File: src/rtl/input_debouncer_if.sv
`default_nettype none
// +----------------------------------------------------------------------------+
// | Module   : input_debouncer_if                                              |
// | Purpose  : Bundles the raw pad inputs and the conditioned outputs of the   |
// |            pushbutton / slide-switch debouncer.                            |
// | Signals  : raw_push_i   [N_PUSH]    raw pushbutton pads (active high)      |
// |            raw_switch_i [N_SWITCH]  raw slide-switch pads                  |
// |            push_o       [N_PUSH]    debounced pushbuttons                  |
// |            switch_o     [N_SWITCH]  debounced switches                     |
// |            busy_o                   any lane currently counting            |
// |            rise_o/fall_o [W]        edge pulses, only when the macro       |
// |                                     INPUT_DEBOUNCER_EDGE_EN is defined     |
// | Modports : master (pad side / observer), slave (debouncer)                 |
// | Revision : 1.0 - initial release                                           |
// +----------------------------------------------------------------------------+
interface input_debouncer_if #(
  parameter int N_PUSH   = 10,
  parameter int N_SWITCH = 8
);
  localparam int c_width = N_PUSH + N_SWITCH;

  logic [N_PUSH-1:0]   raw_push_i;
  logic [N_SWITCH-1:0] raw_switch_i;
  logic [N_PUSH-1:0]   push_o;
  logic [N_SWITCH-1:0] switch_o;
  logic                busy_o;

`ifdef INPUT_DEBOUNCER_EDGE_EN
  logic [c_width-1:0]  rise_o;
  logic [c_width-1:0]  fall_o;

  modport master (
    output raw_push_i, raw_switch_i,
    input  push_o, switch_o, busy_o, rise_o, fall_o
  );

  modport slave (
    input  raw_push_i, raw_switch_i,
    output push_o, switch_o, busy_o, rise_o, fall_o
  );
`else
  modport master (
    output raw_push_i, raw_switch_i,
    input  push_o, switch_o, busy_o
  );

  modport slave (
    input  raw_push_i, raw_switch_i,
    output push_o, switch_o, busy_o
  );
`endif

endinterface
`default_nettype wire

File: src/rtl/input_debouncer.sv
`default_nettype none
// +----------------------------------------------------------------------------+
// | Module   : input_debouncer                                                 |
// | Purpose  : Synchronises and debounces the board pushbuttons and slide      |
// |            switches. Each bit is an independent lane: 2-flop synchroniser, |
// |            a stability counter and an output flop. The output follows the  |
// |            synchronised input only after it has differed for STABLE_CYCLES |
// |            consecutive cycles.                                             |
// | Ports    : clk_i   system clock                                            |
// |            rst_ni  asynchronous active-low reset                           |
// |            bus     input_debouncer_if.slave (raw pads in, clean levels,    |
// |                    busy and optional edge pulses out)                      |
// | Options  : INPUT_DEBOUNCER_EDGE_EN - adds registered rise_o/fall_o pulses  |
// |            one cycle after each lane's output changes.                     |
// | Revision : 1.0 - initial release                                           |
// +----------------------------------------------------------------------------+
module input_debouncer #(
  parameter int N_PUSH        = 10,
  parameter int N_SWITCH      = 8,
  parameter int CNT_W         = 16,
  parameter int STABLE_CYCLES = 50000
) (
  input  logic              clk_i,
  input  logic              rst_ni,
  input_debouncer_if.slave  bus
);

  localparam int               c_width    = N_PUSH + N_SWITCH;
  localparam logic [CNT_W-1:0] c_cnt_last = CNT_W'(STABLE_CYCLES - 1);

  // The counter must be able to hold STABLE_CYCLES-1. For CNT_W >= 31 every
  // positive int already fits, so only narrower counters need the range test.
  generate
    if (STABLE_CYCLES < 1 ||
        (CNT_W < 31 && STABLE_CYCLES > ((1 << CNT_W) - 1))) begin : g_bad_stable_cycles
      $error("input_debouncer: STABLE_CYCLES out of range 1 .. 2**CNT_W-1");
    end
  endgenerate

  // Push lanes occupy the low bits, switch lanes sit above them.
  logic [c_width-1:0] w_raw;
  logic [c_width-1:0] w_out;
  logic [c_width-1:0] w_cnt_nz;

  logic [c_width-1:0] s1_q, s1_d;
  logic [c_width-1:0] s2_q, s2_d;

  assign w_raw = {bus.raw_switch_i, bus.raw_push_i};

  always_comb begin
    s1_d = w_raw;
    s2_d = s1_q;
  end

  always_ff @(posedge clk_i or negedge rst_ni) begin
    if (!rst_ni) begin
      s1_q <= '0;
      s2_q <= '0;
    end else begin
      s1_q <= s1_d;
      s2_q <= s2_d;
    end
  end

`ifdef INPUT_DEBOUNCER_EDGE_EN
  logic [c_width-1:0] w_rise;
  logic [c_width-1:0] w_fall;
`endif

  generate
    for (genvar i = 0; i < c_width; i++) begin : g_lane
      logic [CNT_W-1:0] cnt_q, cnt_d;
      logic             out_q, out_d;

      // Any sample equal to the current output clears the count, so a bounce
      // restarts the whole stability window. The terminal compare also keeps
      // the counter from ever wrapping.
      always_comb begin
        cnt_d = cnt_q;
        out_d = out_q;
        if (s2_q[i] == out_q) begin
          cnt_d = '0;
        end else if (cnt_q == c_cnt_last) begin
          out_d = s2_q[i];
          cnt_d = '0;
        end else begin
          cnt_d = cnt_q + CNT_W'(1);
        end
      end

      always_ff @(posedge clk_i or negedge rst_ni) begin
        if (!rst_ni) begin
          cnt_q <= '0;
          out_q <= 1'b0;
        end else begin
          cnt_q <= cnt_d;
          out_q <= out_d;
        end
      end

      assign w_out[i]    = out_q;
      assign w_cnt_nz[i] = |cnt_q;

`ifdef INPUT_DEBOUNCER_EDGE_EN
      // out_dly_q lags out_q by one cycle; the pulses are registered from the
      // comparison, so they appear one cycle after the output moved.
      logic out_dly_q, out_dly_d;
      logic rise_q, rise_d;
      logic fall_q, fall_d;

      always_comb begin
        out_dly_d = out_q;
        rise_d    = out_q & ~out_dly_q;
        fall_d    = ~out_q & out_dly_q;
      end

      always_ff @(posedge clk_i or negedge rst_ni) begin
        if (!rst_ni) begin
          out_dly_q <= 1'b0;
          rise_q    <= 1'b0;
          fall_q    <= 1'b0;
        end else begin
          out_dly_q <= out_dly_d;
          rise_q    <= rise_d;
          fall_q    <= fall_d;
        end
      end

      assign w_rise[i] = rise_q;
      assign w_fall[i] = fall_q;
`endif
    end
  endgenerate

  assign bus.push_o   = w_out[N_PUSH-1:0];
  assign bus.switch_o = w_out[c_width-1:N_PUSH];
  // Derived straight from the counter flops, so it carries no extra delay.
  assign bus.busy_o   = |w_cnt_nz;

`ifdef INPUT_DEBOUNCER_EDGE_EN
  assign bus.rise_o = w_rise;
  assign bus.fall_o = w_fall;
`endif

endmodule
`default_nettype wire

File: src/flat_wrapper.sv
// flat-port wrapper written by rule: the top's interface ports become plain ports
module input_debouncer_flat 
#(
  parameter int N_PUSH        = 10,
  parameter int N_SWITCH      = 8,
  parameter int CNT_W         = 16,
  parameter int STABLE_CYCLES = 50000
)
  (clk_i, rst_ni, bus_raw_push_i, bus_raw_switch_i, bus_push_o, bus_switch_o, bus_busy_o);
  input_debouncer_if #(.N_PUSH(N_PUSH), .N_SWITCH(N_SWITCH)) bus_i ();
  input  logic clk_i;
  input  logic rst_ni;
  input wire logic [$bits(bus_i.raw_push_i)-1:0] bus_raw_push_i;
  input wire logic [$bits(bus_i.raw_switch_i)-1:0] bus_raw_switch_i;
  output wire logic [$bits(bus_i.push_o)-1:0] bus_push_o;
  output wire logic [$bits(bus_i.switch_o)-1:0] bus_switch_o;
  output wire logic [$bits(bus_i.busy_o)-1:0] bus_busy_o;
  assign bus_i.raw_push_i = bus_raw_push_i;
  assign bus_i.raw_switch_i = bus_raw_switch_i;
  assign bus_push_o = bus_i.push_o;
  assign bus_switch_o = bus_i.switch_o;
  assign bus_busy_o = bus_i.busy_o;
  input_debouncer #(.N_PUSH(N_PUSH), .N_SWITCH(N_SWITCH), .CNT_W(CNT_W), .STABLE_CYCLES(STABLE_CYCLES)) u_core (.clk_i(clk_i), .rst_ni(rst_ni), .bus(bus_i));
endmodule
File: config.mk
export PLATFORM = asap7
export DESIGN_NAME = input_debouncer_flat
export DESIGN_NICKNAME = d
export VERILOG_FILES = /design/src/rtl/input_debouncer_if.sv /design/src/rtl/input_debouncer.sv /design/src/flat_wrapper.sv
export SDC_FILE = /design/constraint.sdc
export NUM_CORES = 1
export LEC_CHECK = 0
export BUFFER_PORTS_ARGS = -buffer_cell BUFx2_ASAP7_75t_R
export CORE_UTILIZATION = 25
export CORNER = WC
export CTS_CLUSTER_SIZE = 40
export DETAILED_ROUTE_END_ITERATION = 8
export PLACE_DENSITY = 0.45
export SYNTH_ARGS = -nofsm -noshare
export SYNTH_HDL_FRONTEND = slang
export SYNTH_SLANG_ARGS = --single-unit
File: constraint.sdc
# times in ps, capacitances in fF
create_clock -name clk_i -period 630 [get_ports clk_i]
set_clock_uncertainty 10 [all_clocks]
set_input_delay 94.5 -clock clk_i [delete_from_list [all_inputs] [get_ports clk_i]]
set_output_delay 94.5 -clock clk_i [all_outputs]
set_load 1 [all_outputs]
==> impl_results.md, run 1 <==
* P_sw at 0.0002367 W
* Post-synthesis adder-cell area fraction at 0%
* Gr usage total at 5.677%
* Run status: finished with violations
* Die height at 32.83 um
* Internal power at 0.0005487 W
* Worst setup SP type: flop
* H-tree levels at 1
* HPWL Detailed at 3.682 mm
* Sw frac at 30.02%
* Routed M4 length at 237 um
* M3 routed WL at 2.558 mm
* Largest net degree at the start of global routing at 53
* Port bufs at 38
* CTS tree: done
* Least-Margin Pin Slew at 216.9 ps
* Largest family of logic cells by synthesized area: simple AND/OR/NAND/NOR gates
* MaxCap Viol Count at 0
* WL/cell at 2.229 um
* Initial Utilization at 25.31%
* # diodes at 0
* Crit path required time at 526 ps
* Routed M2 length at 2.288 mm
* Clock Sinks at 342
* DR iter-0 viols at 391
* Area growth from synthesis to layout at 18.50%
* Peak VDD IR at 1.867 mV
* Setup violators final at 1
* XOR/XNOR share of the synthesized area at 5.135%
* Final period util at 100.4%
* Grt ovf at 0
* Reg power frac at 40.2%
* Clk pin slew, worst setup/hold paths at 24 ps
* Nets at 2044
* Max clock buf depth at 3
* Final Instance Count excl. Fillers at 2323
* CP Capture Type: output pin
* Critical-path maximum fanout at 3
* Comb pwr share at 9.1%
* Routed vias at 15920
* Final Hold Fails at 0
* TritonCTS Buffers at 22
* Routability congestion estimate at 0.5578
* Ys Warns at 1
* Unique masters post-synth at 27
* Leakage power at 2872 nW
* Critical path class: reg -> out
* Die Span X at 32.83 um
* Rel. slew slack at 32.23%
* Hold WC Path Type: in -> async
* First drt pass iteration count at 4
* Dpl cells at 2144
* Simple-gate share of the synthesized area at 34.28%
* Global-route wire length before repair at 7.934 mm
* Vias in the first global route at 14310
* Remaining antenna violation count at 0
* Total Power at 0.0007883 W
* Compound-Gate Fraction of Synth Area at 3.166%
* Syn Inst Count at 1504
* Worst-Skew Late Latency at 134 ps
* RSZ-0062 raised after global routing: true
* Post-Syn Area at 237.6 um^2
* Violated checks: setup timing
* I/O pins at 39
* Seq cells post-synth at 342
* Share of layout cells above drive strength 1 at 23.87%
* Vias per cell at 6.852
* Core area at 939.1 um^2
* Minimum clock period at 632.6 ps
* Setup TNS at -2.560 ps
* Final worst slack at -2.560 ps
* Clock power share at 50.7%
* Critical path arrival at 528 ps
* DRC viols at 0
* Commonest cells after routing, fill and taps aside: DFFASRHQNx1, TIEHIx1, AND3x1, NAND2x1, BUFx2
* Fmax achieved at 1581 MHz
* Clk root buf: BUFx8
* PD cells at 2799 mW/mm^2
* Synthesized area per cell at 0.1580 um^2
* # rows at 113
* Seq/Total Area, Yosys at 54.56%
* Max-slew violations at 0
* Die footprint at 0.001078 mm^2
* Final WL at 5.178 mm
-- metal layers --
layer	global-route usage (%)	vias to the layer above	part of all wire, %
M3	11.56	524	49
M6	0	0	0
M1	-	5928	-
M7	0	-	0
M2	14.42	9392	44
M5	0.9059	0	1.8
M4	0.7646	73	4.6
-- state kept, by name (all words and copies together), names as in the netlist --
register             flops
u_core.g_lane.cnt_q    288
u_core.g_lane.out_q     18
u_core.s1_q             18
u_core.s2_q             18
-- power by group through the flow --
stage	combinational, W	sequential [W]	clock, W
3_3_place_gp	0.0000621	0.000326	0
5_1_grt	0.0000765	0.000318	0.000426
6_report	0.0000716	0.000317	0.000399
4_1_cts	0.0000718	0.000317	0.000410
2_1_floorplan	0.0000444	0.000324	0
3_5_place_dp	0.0000622	0.000326	0
-- per-stage QoR --
| stage | utilization [%] | instance area, um^2 | hold WS [ps] | setup WS [ps] |
|---|---|---|---|---|
| floorplan | - | 252.6 | 56.25 | 110.6 |
| global placement | 27.92 | 262.2 | 57.25 | 89.34 |
| detailed placement | 27.92 | 262.2 | 57.74 | 87.38 |
| CTS | 29.97 | 281.5 | 0.5322 | -11.00 |
| global route | 29.99 | 281.6 | 1.932 | -22.92 |
| finish | 29.99 | 281.6 | 6.599 | -2.560 |
-- layout make-up --
cell class	count	area, um^2
clock buffer	33	8.136
clock inverter	7	0.6707
fill	4322	657.5
inverter	97	4.243
multi-input combinational	1030	101.6
sequential	342	129.6
tap	283	8.252
tie	342	14.96
timing repair buffer	189	14.08
-- final timing paths --
path                                                       from                                     to  slack (ps)  cells after the start
max                        u_core.g_lane[16].cnt_q[3]$_DFF_PN0_                             bus_busy_o          -3                      6
min                                                      rst_ni     u_core.g_lane[6].out_q$_DFFE_PN0P_           7                      3
max reg2reg                 u_core.g_lane[8].cnt_q[0]$_DFF_PN0_   u_core.g_lane[8].cnt_q[15]$_DFF_PN0_          71                      6
min reg2reg                           u_core.s1_q[17]$_DFF_PN0_              u_core.s2_q[17]$_DFF_PN0_          53                      1
max in group asynchronous                                rst_ni  u_core.g_lane[14].cnt_q[13]$_DFF_PN0_         432                      4
min in group clk_i                            bus_raw_push_i[9]               u_core.s1_q[9]$_DFF_PN0_          28                      4
-- synthesized netlist by cell type --
cell           n  area [um^2]
DFFASRHQNx1  342        129.6
OA211x2        2       0.2333
OR5x1         30        3.499
AND3x2         2       0.2041
AOI21x1        2       0.2333
AND4x1        66        6.736
BUFx2         32        2.333
OR4x1         63        6.430
NOR3x1         1       0.1604
NOR2x1        14        1.225
AND3x1       218        19.07
AND5x1        28        3.266
OAI21x1       44        5.132
BUFx3          2       0.1750
TIEHIx1        1      0.04374
NAND3x1        2       0.3208
AND2x2        87        7.611
XNOR2x1        1       0.1750
INVx1         97        4.243
AO21x1         1      0.08748
OR3x1        113        9.885
XOR2x2        70        11.23
XNOR2x2        5       0.8019
OA21x2        18        1.837
OR2x2         66        5.774
AND2x4         1       0.1458
NAND2x1      196        17.15
-- logic make-up after synthesis --
family,after synthesis
AND/OR/NAND/NOR,887
flip-flops,342
buffers and inverters,131
other,1
AO/OA/AOI/OAI,67
XOR/XNOR,76
-- worst max-delay path, cell delays in order (launching register included) --
cell and delay [ps]:
DFFASRHQNx1 101, AND4x1 64, AND5x1 68, AND4x1 47, AND4x1 58, NAND3x1 24, BUFx3 31
-- timing repair --
item	4_1_cts	5_1_grt
endpoints found under the hold margin	70	1
setup endpoints to repair	1	1
resized for setup	7	1
hold buffers	56	1
setup buffers	81	1
pin swaps	5	2
Note: power is estimated with default switching activity, not from simulation.
==> inputs of run 2 (changes only) <==
--- a/config.mk
+++ b/config.mk
@@ -10,6 +10,7 @@
 export CORNER = WC
 export CTS_CLUSTER_SIZE = 40
 export DETAILED_ROUTE_END_ITERATION = 8
+export GPL_TIMING_DRIVEN = 0
 export PLACE_DENSITY = 0.45
 export SYNTH_ARGS = -nofsm -noshare
 export SYNTH_HDL_FRONTEND = slang
==> impl_results.md, run 2 (synthesis gave the netlist of run 1 again) <==
* Clk pin slew, worst setup/hold paths at 27 ps (+3 ps)
* Setup TNS at -20.60 ps (-18.04 ps)
* Die Span X at 32.83 um (unchanged)
* HPWL Detailed at 3.557 mm (-3.4%)
* Rel. slew slack at 46.05% (+14 points)
* Die height at 32.83 um (unchanged)
* TritonCTS Buffers at 22 (unchanged)
* Grt ovf at 0 (unchanged)
* M3 Track Usage GR at 11.04% (-0.52 points)
* DR iter-0 viols at 447 (+14%)
* Post-route cell area at 283.1 um^2 (+0.52%)
* Crit path required time at 526 ps (about the same)
* Reg-to-reg critical path endpoint: u_core.g_lane[12].cnt_q[15]$_DFF_PN0_
* Commonest cells after routing, fill and taps aside: DFFASRHQNx1, TIEHIx1, AND3x1, NAND2x1, BUFx2
* Vias in the first global route at 14100 (-1.4%)
* Least-Margin Pin Slew at 172.7 ps (-44.22 ps)
* DRC viols at 0 (unchanged)
* Port bufs at 38 (unchanged)
* Setup violators final at 1 (unchanged)
* Die footprint at 0.001078 mm^2 (unchanged)
* Area of the multi-input gates at 101.8 um^2 (+0.19%)
* First drt pass iteration count at 4 (unchanged)
* Nets at 2027 (-0.83%)
* Routability congestion estimate at 0.5405 (-3.1%)
* Fmax achieved at 1537 MHz (-2.8%)
* I/O pins at 39 (unchanged)
* Dpl cell area at 266.3 um^2 (+1.6%)
* PD cells at 2848 mW/mm^2 (+1.7%)
* Final period util at 103.3% (+2.9 points)
* Worst Hold Margin at 8.549 ps (+1.951 ps)
* MaxCap Viol Count at 0 (unchanged)
* GRT M2 Usage at 13.85% (-0.56 points)
* Final WL at 4.951 mm (-4.4%)
* Slowest cell on crit path: DFFASRHQNx1
* Hold WC Path Type: in -> async
* Final worst slack at -20.60 ps (-18.04 ps)
* Worst r2r path cells at 5 (-1)
* Violated checks: setup timing
* Worst-Skew Late Latency at 134 ps (about the same)
* Critical path class: reg -> out
* Critical Path Max Stage Delay at 115 ps (+13 ps)
* Setup WS pre-CTS at 77.05 ps (-10.33 ps)
* Largest net degree at the start of global routing at 64 (+21%)
* Sequential cell area at 129.6 um^2 (unchanged)
* Max clock buf depth at 3 (unchanged)
* Global-route M4 utilization at 0.7931% (+0.028 points)
* R2r setup slk at 65 ps (-7 ps)
* Vias per cell at 6.842 (-0.15%)
* CTS tree: done
* Minimum clock period at 650.6 ps (+18.04 ps)
* CP dominant cell by count: AND4x1
* Critical-path maximum fanout at 2 (-1)
* # fillers at 4293 (-0.67%)
* # rows at 113 (unchanged)
* Initial Utilization at 25.31% (unchanged)
* WL/cell at 2.148 um (-3.6%)
* CP Capture Type: output pin
* Max FFs per register at 288 (unchanged)
* Max-slew violations at 0 (unchanged)
* Area growth from synthesis to layout at 19.12%
* Gr usage total at 5.442% (-0.23 points)
* Peak VDD IR at 1.859 mV (-0.42%)
* Share of layout cells above drive strength 1 at 23.29% (-0.58 points)
* Critical path arrival at 546 ps (+18 ps)
* Reg with most FFs: u_core.g_lane.cnt_q
* Final core occ at 30.14% (+0.16 points)
* Crit path to: bus_busy_o
* Worst R2R Start: u_core.g_lane[12].cnt_q[0]$_DFF_PN0_
* # diodes at 0 (unchanged)
* Run status: finished with violations
* GRT busiest layer: M2
* Crit path cell chain: AND4x1 -> AND5x1 -> AND4x1 -> AND4x1 -> NAND3x1 -> BUFx3
* Global-route wire length before repair at 7.689 mm (-3.1%)
* Worst Setup SP: u_core.g_lane[16].cnt_q[14]$_DFF_PN0_
* Clk root buf: BUFx8
* Worst setup SP type: flop
* Clock Sinks at 342 (unchanged)
* Core area at 939.1 um^2 (unchanged)
* Leakage power at 2925 nW (+1.8%)
* Routed vias at 15770 (-0.92%)
* Final Hold Fails at 0 (unchanged)
* Remaining antenna violation count at 0 (unchanged)
* H-tree levels at 1 (unchanged)
* RSZ-0062 raised after global routing: true
[run 2: changes by cell type in the layout (fill, tap and decap cells not counted), sizes merged]
cell,change
BUF,-18
[run 2: critical path, delay by kind of cell (launching register included)]
family,cells,cell delay (ps)
buffers and inverters,1,34
flip-flops,1,115
AND/OR/NAND/NOR,5,262
[run 2: worst min-delay path by stage]
stage                                   from                                   end  slack [ps]  depth (start not counted)
floorplan                             rst_ni   u_core.g_lane[0].cnt_q[0]$_DFF_PN0_          56                          0
global placement    u_core.s1_q[2]$_DFF_PN0_              u_core.s2_q[2]$_DFF_PN0_          58                          1
detailed placement  u_core.s1_q[7]$_DFF_PN0_              u_core.s2_q[7]$_DFF_PN0_          58                          1
CTS                      bus_raw_switch_i[6]             u_core.s1_q[16]$_DFF_PN0_         0.8                          3
global route                          rst_ni  u_core.g_lane[8].cnt_q[11]$_DFF_PN0_           5                          3
finish                                rst_ni              u_core.s1_q[4]$_DFF_PN0_           9                          3
[run 2: layout make-up]
| cell class | count | share of cell area, % |
|---|---|---|
| inverter | 97 | 1.499 |
| tie | 342 | 5.285 |
| multi-input combinational | 1030 | 35.97 |
| tap | 283 | 2.915 |
| buffer | 34 | 0.8859 |
| clock buffer | 32 | 3.080 |
| sequential | 342 | 45.80 |
| clock inverter | 7 | 0.2009 |
| timing repair buffer | 138 | 4.368 |
[run 2: report_power, final]
group | internal [W] | switching (W)
Sequential | 0.000307 | 0.0000115
Clock | 0.000232 | 0.000183
Combinational | 0.0000308 | 0.0000397
Total | 0.000569 | 0.000234
[run 2: through the flow]
stage          instances  total power [W]
6_report            2305        0.0008061
5_1_grt             2305        0.0008394
4_1_cts             2286        0.0008169
3_5_place_dp        2172        0.0003924
3_3_place_gp        2166        0.0003885
2_1_floorplan       1845        0.0003686
[run 2: routing by layer]
| metal | vias to the layer above | part of all wire, % | wire [um] |
|---|---|---|---|
| M7 | - | 0 | 0 |
| M6 | 0 | 0 | 0 |
| M5 | 0 | 1.5 | 76 |
| M4 | 66 | 4.7 | 232 |
| M3 | 494 | 50 | 2467 |
| M2 | 9318 | 44 | 2174 |
| M1 | 5892 | - | - |
[run 2: what timing repair did]
item | CTS | global route
gates resized for setup | 6 | 4
hold buffers | 55 | 1
setup buffers | 20 | 18
pin swaps | 4 | 4
setup endpoints to repair | 1 | 1
hold endpoints to repair | 42 | 1
